$ cat src/rtl/input_debouncer.sv
// Two-flop synchronizer plus stable-time filter FSM for a bouncy contact input.
// Optional saturating glitch statistics are built when DEBOUNCE_GLITCH_CNT_EN is defined.
module input_debouncer #(
  parameter int STABLE_CYCLES = 16
) (
  input  logic       clk,
  input  logic       reset,
  input  logic       raw_in,
  output logic       signal_out,
  output logic       rise_pulse,
  output logic       fall_pulse,
  output logic [7:0] glitch_count
);

  localparam int TW = $clog2(STABLE_CYCLES + 1);
  localparam logic [TW-1:0] LAST = TW'(STABLE_CYCLES - 1);
  localparam logic [TW-1:0] ONE  = TW'(1);

  typedef enum logic [1:0] {
    STABLE_LOW  = 2'd0,
    WAIT_HIGH   = 2'd1,
    STABLE_HIGH = 2'd2,
    WAIT_LOW    = 2'd3
  } state_t;

  state_t        state, state_nxt;
  logic [TW-1:0] timer, timer_nxt;
  logic          sync1, sync2;
  logic          sig_nxt, rise_nxt, fall_nxt;

  // raw_in is asynchronous; only sync2 may be looked at by the filter
  always_ff @(posedge clk or posedge reset) begin
    if (reset) begin
      sync1 <= 1'b0;
      sync2 <= 1'b0;
    end else begin
      sync1 <= raw_in;
      sync2 <= sync1;
    end
  end

  always_ff @(posedge clk or posedge reset) begin
    if (reset) begin
      state      <= STABLE_LOW;
      timer      <= '0;
      signal_out <= 1'b0;
      rise_pulse <= 1'b0;
      fall_pulse <= 1'b0;
    end else begin
      state      <= state_nxt;
      timer      <= timer_nxt;
      signal_out <= sig_nxt;
      rise_pulse <= rise_nxt;
      fall_pulse <= fall_nxt;
    end
  end

  always_comb begin
    state_nxt = state;
    timer_nxt = timer;
    sig_nxt   = signal_out;
    rise_nxt  = 1'b0;
    fall_nxt  = 1'b0;
    case (state)
      STABLE_LOW: begin
        if (sync2) begin
          state_nxt = WAIT_HIGH;
          timer_nxt = ONE;
        end else begin
          timer_nxt = '0;
        end
      end
      WAIT_HIGH: begin
        if (!sync2) begin
          state_nxt = STABLE_LOW;
          timer_nxt = '0;
        end else if (timer == LAST) begin
          state_nxt = STABLE_HIGH;
          timer_nxt = '0;
          sig_nxt   = 1'b1;
          rise_nxt  = 1'b1;
        end else begin
          timer_nxt = timer + ONE;
        end
      end
      STABLE_HIGH: begin
        if (!sync2) begin
          state_nxt = WAIT_LOW;
          timer_nxt = ONE;
        end else begin
          timer_nxt = '0;
        end
      end
      WAIT_LOW: begin
        if (sync2) begin
          state_nxt = STABLE_HIGH;
          timer_nxt = '0;
        end else if (timer == LAST) begin
          state_nxt = STABLE_LOW;
          timer_nxt = '0;
          sig_nxt   = 1'b0;
          fall_nxt  = 1'b1;
        end else begin
          timer_nxt = timer + ONE;
        end
      end
      default: begin
        state_nxt = STABLE_LOW;
        timer_nxt = '0;
        sig_nxt   = 1'b0;
      end
    endcase
  end

`ifdef DEBOUNCE_GLITCH_CNT_EN
  // a glitch is a wait abandoned by the input returning to the committed level
  logic glitch_evt;
  assign glitch_evt = ((state == WAIT_HIGH) && !sync2) || ((state == WAIT_LOW) && sync2);

  always_ff @(posedge clk or posedge reset) begin
    if (reset)
      glitch_count <= 8'd0;
    else if (glitch_evt && (glitch_count != 8'hFF))
      glitch_count <= glitch_count + 8'd1;
  end
`else
  assign glitch_count = 8'd0;
`endif

endmodule

$ cat config.mk
export PLATFORM = ihp-sg13g2
export DESIGN_NAME = input_debouncer
export DESIGN_NICKNAME = d
export VERILOG_FILES = /design/src/rtl/input_debouncer.sv
export SDC_FILE = /design/constraint.sdc
export NUM_CORES = 1
export LEC_CHECK = 0
export BUFFER_PORTS_ARGS = -buffer_cell sg13g2_buf_2
export CORE_AREA = 25 25 88 91
export DETAILED_ROUTE_END_ITERATION = 10
export DIE_AREA = 0 0 113 116
export HOLD_SLACK_MARGIN = 0.1
export PLACE_DENSITY = 0.46
export RECOVER_POWER = 100
export SETUP_SLACK_MARGIN = 0.15
export SYNTH_ARGS = -nofsm -noshare
export SYNTH_HDL_FRONTEND = slang
export SYNTH_SLANG_ARGS = --single-unit
$ cat constraint.sdc
create_clock -name clk -period 0.9 [get_ports clk]
set_input_delay 0.135 -clock clk [delete_from_list [all_inputs] [get_ports clk]]
set_output_delay 0.135 -clock clk [all_outputs]
set_load 0.005 [all_outputs]
* Yosys cells after proc, flatten, opt, wreduce, memory -nomap -nowiden
Index checks and enable logic that the tools add are counted.
** Storage, ports and cells
- Register bits after elaboration :: 12
- Bits in latches :: 0
- RAM bits :: 0
- ROM bits :: 0
- Input bits :: 3
- Output and inout port bits :: 11
- Word-level logic and storage cells :: 47
- Memories :: 0
** Operators by class
- Add/sub/neg operators :: 1
- Multipliers :: 0
- Div/mod/pow operators :: 0
- Order comparisons :: 0
- Equal/unequal tests :: 12
- Shifts and indexed selects :: 0
- Mux-type cells :: 23
- Bitwise logic cells :: 0
- Reductions and logical operators :: 4
** Operators by type and width (number)
- 5-bit one-hot mux with 4 select lines :: 1
- 5-bit 2-to-1 mux :: 3
- 2-bit 2-to-1 mux :: 6
- 2-bit != test, second input constant :: 6
- 1-bit 2-to-1 mux :: 11
- 2-bit one-hot mux with 4 select lines :: 1
- 3-bit != test, second input constant :: 2
- 5-bit by 1-bit adder with 5-bit output, second input constant :: 1
- 5-bit by 4-bit == test with 1-bit output, second input constant :: 1
- 5-bit AND reduction :: 1
- 2-bit == test, second input constant :: 2
- 4-bit AND reduction :: 1
- 2-bit by 1-bit == test with 1-bit output, second input constant :: 1
- 2-bit logical NOT :: 1
- 1-bit one-hot mux with 2 select lines :: 1
- 2-bit nonzero test :: 1

* Longest topological paths before layout
Gate-level depths: netlist of run 1.
- Word-level depth :: 4
- Gate-level depth with buffers :: 3
- Depth with buffers taken out :: 3

* Worst setup path after synthesis of run 1
Ideal clock, no wire load.
- Kind :: flip-flop to flip-flop
- Start point :: register timer[0]
- End point :: register state[1]
- Library setup time :: 0.122 ns
- Arrival :: 0.658 ns
- Required time :: 0.778 ns
- Path slack :: 0.120 ns
- Cell stages (with the launch flop) :: 4
- Cells stage by stage :: dfrbpq_1 > nand4_1 > nor2_2 > mux2_1
** On the way
- Cells in the longest elaborated chain, start to end :: 3
- Elaborated cells on any way between the ends :: 4
- Those cells by class :: 3 x eq/ne; 1 x reduce/logical
** Ends and longest elaborated chain
- start: declaration :: RTL line 27 : logic [TW-1:0] timer, timer_nxt;
- start signal: assignment :: RTL line 51 : timer <= timer_nxt;
- 5-bit by 4-bit == test with 1-bit output (*) :: RTL line 77, 98
- 3-bit != test (no line)
- 4-bit AND reduction (no line) (*)
- end signal: assignment :: RTL line 50 : state <= state_nxt;
- end: declaration :: RTL line 26 : state_t state, state_nxt;
Mark *: on every way between the ends. The rest lies on a longest branch, timed or not.
A chain may end at the register's enable or synchronous reset.

* Worst setup path after layout of run 1
- Start point :: register timer[0]
- End point :: register signal_out
** On the way
- Cells in the longest elaborated chain, start to end :: 3
- Elaborated cells on any way between the ends :: 4
- Those cells by class :: 3 x eq/ne; 1 x reduce/logical
** Ends and longest elaborated chain
- 5-bit by 4-bit == test with 1-bit output (*) :: RTL line 77, 98
- 2-bit != test (no line)
- 5-bit AND reduction (no line) (*)
- end signal: assignment :: RTL line 52 : signal_out <= sig_nxt;
- end: declaration :: RTL line 9 : output logic signal_out,
Marked as above.

==> flow_summary_export.csv, run 1 <==
group,metric,value,unit
outcome,status,"completed",
critical_path,r2r_cells,3,
sta,rsz0062_at_grt,"true",
hold_path,min-delay-start,"sync1",
route,first_pass_iters,2,
pwr,power_density,868,nW/um^2
route,drc,0,
die,die_area,13100,um^2
critical_path,path_cells,"nand4_1 > nor4_1 > nor3_1",
sta,fin_skew,0.00392,ns
yosys,yosys.area.top_type,"dfrbpq_1",
hold_path,hold_path_class,"reg2reg",
layout,multi_input_area,259,um^2
layout,postLayoutCellArea,1100,um^2
global_routing,grt_pass1_wl,2400,um
layout,drive_gt1_share,21.2,%
placement,routabilityCongestion,0.476,
yosys,synth_cell_types,19,
sta,fmax,1290,MHz
critical_path,critPathMaxStageDelay,0.21,ns
die,rows,17,
sta,max_slew_margin,92.1,%
yosys,syn-cell-area,934,um^2
yosys,synth_common_cells,"dfrbpq_1, buf_1, nor2_1",
sta,fin_ws,0.127,ns
global_routing,grt_usage,1.85,%
sta,hold_viol,0,
layout,n_fill_cell,288,
placement,dp_slack,0.104,ns
flow_run,cap_violations,0,
route,vias,328,
yosys,yosysMostFrequentCell,"dfrbpq_1",
critical_path,crit_type,"reg2reg",
route,drtIter0Drc,14,
critical_path,arrival,0.82,ns
sta,finalMaxSlewViolations,0,
global_routing,grt_max_degree,8,
route,viasPerCell,4.97,
critical_path,crit_required,0.95,ns
die,fp.dieH,116,um
placement,place_area,1010,um^2
die,start_util,23.3,%
global_routing,grt-ovfl-total,0,
yosys,avgSynthCellArea,19.5,um^2
placement,port_buffers,5,
layout,num_antenna_cells,0,
critical_path,startpoint_type,"register",
layout,seq_area,593,um^2
layout,syn2layout_area_growth,18.3,%
clock_network,cts_buffer_depth,2,
global_routing,grt_pass1_vias,353,
critical_path,crit_path_end_kind,"register",
sta,fin_crit,0.773,ns
clock_network,clk_latency,0.17,ns
yosys,ys_warn_count,1,
pwr,power_leakage,183,nW
sta,max_slew.worst_pin.slew,0.199,ns
critical_path,critPathSlowestCell,"dfrbpq_1",
global_routing,antenna_found_initial,0,
clock_network,htreeDepth,1,
clock_network,numCtsBuffers,3,
sta,finalSetupViolCount,0,
critical_path,crit-reg2reg-launch,"timer[0]",
sta,fin_setup_tns,0,ns
route,postRouteAntennaNets,0,
clock_network,path_clk_slew,0.07,ns
critical_path,regToRegEndpoint,"signal_out",
route,routed_wl,1500,um
yosys,synth_cells,48,
die,die_w,113,um
layout,nets,70,
die,core_area,4010,um^2
yosys,ys_seq_area_share,62.9,%
route,wl_per_cell,22.7,um
pwr,vdd_drop_max,1970,uV
hold_path,holdPathStages,0,
sta,drv_fanout,0,
clock_network,clock-sinks,12,
clock_network,cts_tree,"done",
critical_path,ff2ff_setup_slack,0.13,ns
clock_network,clockRootBuffer,"buf_2",
sta,period_share,85.9,%
die,taps,0,
yosys,synth_top_area_share,62.9,%
yosys,ys.flop_type,"dfrbpq_1",
critical_path,crit_fanout,2,
hold_path,min_to,"sync2",
yosys,ys_seq_elements,12,
yosys,synth.area.top_cells,"dfrbpq_1, buf_1, nor2_1",
die,io_pins,14,
-- area by class of cell --
cell class	count	share of cell area, %
tie cells	8	5.25
repair buffers	15	13.0
inverters	3	1.48
clock buffers	4	3.12
flip-flops and latches	12	53.7
multi-input cells	24	23.5
-- sequential cells by signal, indices dropped and copies added, names as in the netlist --
signal      count
fall_pulse      1
rise_pulse      1
signal_out      1
state           2
sync1           1
sync2           1
timer           5
-- timing repair --
item                                    4_1_cts  5_1_grt
setup buffers                                 5        2
endpoints found under the hold margin         1        0
pin swaps                                     4        5
endpoints found under the setup margin        3        8
resized for setup                             1        5
cloned                                        0        0
hold buffers                                  1        0
-- layer usage --
metal,wire [um],vias to the layer above,track usage (%)
Metal1,-,185,-
Metal2,821,143,4.50
Metal3,677,0,3.02
Metal4,0,0,0
Metal5,0,-,0
-- critical path, delay by kind of cell, from the launching register on --
family,cells,cell delay [ns]
DFF,1,0.21
and+or+nand+nor,3,0.44
-- how the worst max path moves through the flow --
stage	from	slack [ns]	end	depth (start not counted)
2_1_floorplan	timer[3]	0.15	state[1]	3
3_3_place_gp	timer[0]	0.12	state[1]	3
3_5_place_dp	timer[3]	0.10	state[1]	3
4_1_cts	timer[0]	0.11	state[1]	3
5_1_grt	timer[0]	0.04	signal_out	3
6_report	timer[0]	0.13	signal_out	3
-- logic make-up (layout without fill, tap and decap cells) --
kind of cell	Yosys count	in the layout	share of synthesized area (%)
multiplexers	1	1	1.94
XOR/XNOR	4	4	6.21
other	1	8	0.777
AO/OA/AOI/OAI	3	3	2.91
buffers and inverters	11	22	7.96
AND/OR/NAND/NOR	16	16	17.3
flip-flops	12	12	62.9
-- cells in the final DEF (no fill, tap or decap) --
cell	synthesis	layout
tielo	1	8
dfrbpq_2	0	3
a21oi_2	0	1
a21oi_1	3	2
nor2b_1	1	1
mux2_1	1	1
buf_1	8	9
nor3_1	2	2
nor4_1	0	1
dfrbpq_1	12	9
nor2_1	4	4
and3_1	1	1
nand2b_1	2	2
and4_1	1	1
xor2_1	2	2
nor2_2	1	1
buf_8	0	1
buf_2	0	8
nand4_1	1	1
nand3_1	1	1
nand2_1	1	1
inv_1	3	3
dlygate4sd3_1	0	1
xnor2_1	2	2
-- through the flow --
step / total power, mW / hold WS, ns / utilization [%] / cells
6_report: 0.959 / 0.203 / 27.6 / 66
5_1_grt: 1.00 / 0.213 / 27.6 / 66
3_5_place_dp: 0.778 / 0.184 / 25.2 / 54
4_1_cts: 0.966 / 0.204 / 27.8 / 64
3_3_place_gp: 0.778 / 0.185 / 25.2 / 54
2_1_floorplan: 0.770 / 0.167 / - / 55
-- power breakdown --
group | internal (mW) | switching, mW
registers | 0.723 | 0.00585
clock network | 0.0791 | 0.105
logic | 0.0202 | 0.0248
total | 0.823 | 0.136
(Power assumes the default switching activity.)
==> inputs of run 2 (changes only) <==
--- a/config.mk
+++ b/config.mk
@@ -9,6 +9,7 @@
 export CORE_AREA = 25 25 88 91
 export DETAILED_ROUTE_END_ITERATION = 10
 export DIE_AREA = 0 0 113 116
+export GPL_TIMING_DRIVEN = 0
 export HOLD_SLACK_MARGIN = 0.1
 export PLACE_DENSITY = 0.46
 export RECOVER_POWER = 100
==> flow_summary_export.csv, run 2 (synthesis results as in run 1) <==
group,metric,value,unit
die,fp.dieH,116,um
critical_path,crit_required,0.95,ns
sta,period_share,89.5,%
layout,final_cell_mix,"buf_1, tielo, buf_2, dfrbpq_1, dfrbpq_2",
sta,fin_setup_tns,0,ns
sta,drv_fanout,0,
placement,routabilityCongestion,0.470,
clock_network,path_clk_slew,0.07,ns
route,wl_metal3,644,um
layout,seq_area,597,um^2
clock_network,clockRootBuffer,"buf_2",
layout,drive_gt1_share,17.8,%
route,routed_wl,1450,um
outcome,status,"completed",
route,wl_metal2,783,um
layout,num_antenna_cells,0,
route,first_pass_iters,4,
clock_network,clock-sinks,12,
pwr,finalPower,0.958,mW
critical_path,crit_type,"reg2reg",
die,rows,17,
critical_path,startpoint_type,"register",
die,taps,0,
placement,place_area,1050,um^2
flow_run,cap_violations,0,
die,io_pins,14,
placement,place_inst,62,
sta,max_slew.worst_pin.slew,0.218,ns
die,die_area,13100,um^2
layout,top_register,"timer",
route,postRouteAntennaNets,0,
clock_network,htreeDepth,1,
placement,dp_hpwl,1110,um
clock_network,cts_buffer_depth,2,
pwr,vdd_drop_max,4050,uV
sta,fin_skew,0.00688,ns
sta,finalMaxSlewViolations,0,
route,wl_metal4,17,um
sta,finalSetupViolCount,0,
sta,hold_viol,0,
critical_path,arrival,0.86,ns
global_routing,antenna_found_initial,0,
critical_path,crit_fanout,3,
die,die_w,113,um
layout,mostFrequentLayoutCell,"buf_1",
route,wl_per_cell,19.8,um
critical_path,crit_path_end_kind,"register",
clock_network,cts_tree,"done",
route,drtIter0Drc,18,
route,vias,346,
critical_path,critPathMaxStageDelay,0.20,ns
sta,rsz0062_at_grt,"true",
layout,nets,77,
pwr,power_density,844,nW/um^2
clock_network,clk_latency,0.17,ns
global_routing,grt_pass1_vias,377,
critical_path,critPathSlowestCell,"dfrbpq_2",
sta,max_slew_margin,91.3,%
sta,fin_hold_ws,0.203,ns
critical_path,r2r_cells,3,
layout,syn2layout_area_growth,21.6,%
layout,n_fill_cell,278,
layout,postLayoutCellArea,1140,um^2
layout,largestRegisters,"timer x5, state x2",
clock_network,numCtsBuffers,3,
hold_path,hold_path_class,"reg2reg",
layout,multi_input_area,254,um^2
sta,fin_crit,0.805,ns
route,drc,0,
layout,largest_reg_flops,5,
die,start_util,23.3,%
hold_path,holdPathStages,0,
route,viasPerCell,4.74,
global_routing,grt_pass1_wl,2290,um
sta,fmax,1240,MHz
die,core_area,4010,um^2
global_routing,grt_max_degree,9,
pwr,power_leakage,182,nW
critical_path,path_cells,"nand4_1 > nor2_1 > mux2_1",
global_routing,grt_usage,1.70,%
layout,stdcell_count,73,
global_routing,grt-ovfl-total,0,
placement,port_buffers,5,
## run 2: where the power goes
part           total (mW)  internal (mW)  switching (mW)
clock network       0.181         0.0789           0.102
registers           0.730          0.726         0.00408
logic              0.0472         0.0208          0.0264
total               0.958          0.826           0.132
## run 2: critical path, delay by kind of cell (launching register included)
| family | cells | cell delay, ns |
|---|---|---|
| multiplexers | 1 | 0.19 |
| flip-flops | 1 | 0.20 |
| AND/OR/NAND/NOR | 2 | 0.30 |
## run 2: cell type report
cell class | instances | share of cell area, %
buffer | 8 | 5.11
clock buffer | 4 | 3.04
inverter | 3 | 1.44
multi-input combinational | 24 | 22.4
sequential | 12 | 52.6
tie | 8 | 5.11
timing repair buffer | 14 | 10.4
## run 2: repair_timing
item                       in CTS  in global routing
gates resized for setup         2                  4
hold endpoints to repair        1                  0
setup endpoints to repair       4                  8
pin swaps                       3                  2
setup buffers                   5                  1
hold buffers                    1                  0
## run 2: layer usage
layer   global-route usage (%)  share of wire [%]  up-vias
Metal5                       0                  0        -
Metal3                    2.74                 45        4
Metal4                       0                1.2        0
Metal2                    4.18                 54      141
Metal1                       -                  -      201
## run 2: worst paths after layout
| kind | startpoint | endpoint | slack, ns |
|---|---|---|---|
| max in group asynchronous | reset | sync1 | 0.46 |
| setup / recovery | timer[2] | state[1] | 0.09 |
| hold / removal | sync1 | sync2 | 0.20 |
| setup reg to reg | timer[2] | state[1] | 0.09 |
| min in group asynchronous | reset | timer[3] | 0.34 |
| hold reg to reg | sync1 | sync2 | 0.20 |
## run 2: metrics by stage
stage          utilization [%]  worst slack [ns]
5_1_grt                   28.3            0.0456
2_1_floorplan                -             0.154
3_3_place_gp              25.8            0.0686
4_1_cts                   28.5             0.132
3_5_place_dp              26.2            0.0779
6_report                  28.3            0.0949
==> inputs of run 3 (changes only) <==
--- a/config.mk
+++ b/config.mk
@@ -6,12 +6,14 @@
 export NUM_CORES = 1
 export LEC_CHECK = 0
 export BUFFER_PORTS_ARGS = -buffer_cell sg13g2_buf_2
+export CELL_PAD_IN_SITES_DETAIL_PLACEMENT = 1
+export CELL_PAD_IN_SITES_GLOBAL_PLACEMENT = 1
 export CORE_AREA = 25 25 88 91
 export DETAILED_ROUTE_END_ITERATION = 10
 export DIE_AREA = 0 0 113 116
 export GPL_TIMING_DRIVEN = 0
 export HOLD_SLACK_MARGIN = 0.1
-export PLACE_DENSITY = 0.46
+export PLACE_DENSITY = 0.54
 export RECOVER_POWER = 100
 export SETUP_SLACK_MARGIN = 0.15
 export SYNTH_ARGS = -nofsm -noshare
==> constraint.sdc (replaced) <==
create_clock -name clk -period 0.8 [get_ports clk]
set_input_delay 0.12 -clock clk [delete_from_list [all_inputs] [get_ports clk]]
set_output_delay 0.12 -clock clk [all_outputs]
set_load 0.005 [all_outputs]
==> flow_summary_export.csv, run 3 (synthesis results as in run 1) <==
group,metric,value,unit
sta,finalSetupViolCount,0,
critical_path,cpLargestDelayFamily,"flip-flops",
placement,routabilityCongestion,0.487,
global_routing,grt_pass1_wl,2440,um
route,drtIter0Drc,11,
clock_network,cts_buffer_depth,2,
layout,drive_gt1_share,23.4,%
clock_network,clock-sinks,12,
pwr,power_density,911,nW/um^2
clock_network,clockRootBuffer,"buf_2",
route,first_pass_iters,4,
global_routing,grt_pass1_vias,377,
die,die_area,13100,um^2
outcome,status,"completed",
route,viasPerCell,4.58,
layout,nets,81,
critical_path,crit_type,"reg2reg",
layout,n_fill_cell,297,
sta,drv_fanout,0,
layout,post-route-util,29.7,%
critical_path,crit_fanout,3,
route,vias,353,
route,wl_per_cell,21.1,um
clock_network,path_clk_slew,0.07,ns
sta,rsz0062_at_grt,"true",
layout,final_cell_mix,"buf_1, tielo, buf_2",
layout,syn2layout_area_growth,27.6,%
global_routing,grt_max_degree,9,
placement,port_buffers,5,
route,wl_metal3,796,um
placement,dp_hpwl,1210,um
die,io_pins,14,
die,taps,0,
hold_path,holdPathStages,0,
route,postRouteAntennaNets,0,
layout,largestRegisters,"timer x5, state x2",
layout,seq_area,599,um^2
pwr,swShare,14.3,%
pwr,power_frac_comb,5.2,%
critical_path,critPathSlowestCell,"dfrbpq_2",
route,wl_metal2,827,um
pwr,seqPwrFrac,75.6,%
placement,place_area,1050,um^2
route,drc,0,
hold_path,hold_path_class,"reg2reg",
sta,max_slew.worst_pin.slew,0.218,ns
critical_path,startpoint_type,"register",
layout,mostFrequentLayoutCell,"buf_1",
critical_path,arrival,0.85,ns
sta,fin_skew,0.00544,ns
die,rows,17,
die,core_area,4010,um^2
critical_path,path_buf_inv,1,
critical_path,crit_required,0.86,ns
sta,period_share,99.5,%
critical_path,crit-reg2reg-launch,"timer[3]",
route,routed_wl,1620,um
clock_network,htreeDepth,1,
layout,largest_reg_flops,5,
critical_path,regToRegEndpoint,"state[1]",
pwr,power_leakage,174,nW
sta,hold_viol,0,
flow_run,cap_violations,0,
clock_network,clk_latency,0.17,ns
hold_path,min-delay-start,"sync1",
die,fp.dieH,116,um
sta,finalMaxSlewViolations,0,
layout,multi_input_area,278,um^2
die,die_w,113,um
pwr,power_frac_clock,19.2,%
route,wl_metal4,0,um
sta,max_slew_margin,91.3,%
placement,place_inst,62,
layout,postLayoutCellArea,1190,um^2
clock_network,cts_tree,"done",
pwr,p_sw,0.155,mW
critical_path,ff2ff_setup_slack,0.004,ns
critical_path,r2r_cells,4,
global_routing,grt_usage,1.84,%
pwr,power.internal,0.931,mW
clock_network,numCtsBuffers,3,
critical_path,crit_path_end_kind,"register",
pwr,vdd_drop_max,3650,uV
critical_path,critPathMaxStageDelay,0.21,ns
layout,stdcell_count,77,
hold_path,min_to,"sync2",
layout,top_register,"timer",
sta,fin_setup_tns,0,ns
pwr,finalPower,1.09,mW
global_routing,antenna_found_initial,0,
layout,num_antenna_cells,0,
critical_path,path_cells,"nand4_1 > buf_2 > nor2_2 > mux2_1",
sta,fin_crit,0.796,ns
global_routing,grt-ovfl-total,0,
die,start_util,23.3,%
sta,fmax,1260,MHz
[run 3: cell types whose count changed in the layout (fill, tap and decap cells not counted)]
cell      change
nand2b_1      -1
nor4_2        +1
dfrbpq_1      -1
nor3_2        +1
buf_1         +3
nor3_1        -1
buf_2         +1
dfrbpq_2      +1
nand2b_2      +1
nor4_1        -1
[run 3: power by group through the flow]
stage,Sequential (mW),Combinational [mW],Clock [mW]
6_report,0.821,0.0562,0.208
3_3_place_gp,0.841,0.0360,0
2_1_floorplan,0.839,0.0291,0
3_5_place_dp,0.841,0.0395,0
5_1_grt,0.819,0.0658,0.239
4_1_cts,0.821,0.0513,0.214
[run 3: metrics by stage]
stage / worst slack [ns] / hold slack [ns]
floorplan: 0.0636 / 0.152
global placement: -0.0262 / 0.186
detailed placement: -0.0144 / 0.189
CTS: 0.0193 / 0.207
global route: -0.0504 / 0.216
finish: 0.00419 / 0.205
[run 3: worst max-delay path by stage]
stage | startpoint | slack (ns) | endpoint | depth (start not counted)
floorplan | timer[2] | 0.06 | state[1] | 3
CTS | timer[2] | 0.02 | state[1] | 3
global route | timer[3] | -0.05 | state[1] | 4
finish | timer[3] | 0.004 | state[1] | 4
detailed placement | timer[3] | -0.01 | state[1] | 3
global placement | timer[0] | -0.03 | state[1] | 3
[run 3: area by class of cell]
| type | instances | share of cell area, % |
|---|---|---|
| flip-flops and latches | 12 | 50.2 |
| inverters | 3 | 1.37 |
| tie cells | 8 | 4.87 |
| repair buffers | 18 | 12.5 |
| multi-input cells | 24 | 23.3 |
| clock buffers | 4 | 2.89 |
| plain buffers | 8 | 4.87 |
[run 3: timing repair]
item,CTS,global route
pin swaps,5,4
setup buffers,7,3
hold buffers,1,0
setup endpoints to repair,9,9
hold endpoints to repair,1,0
gates resized for setup,1,4
[run 3: metal layers]
layer	global-route usage (%)	vias up	part of all wire [%]
Metal4	0	0	0
Metal3	3.50	0	49
Metal2	3.87	145	51
Metal1	-	208	-
Metal5	0	-	0
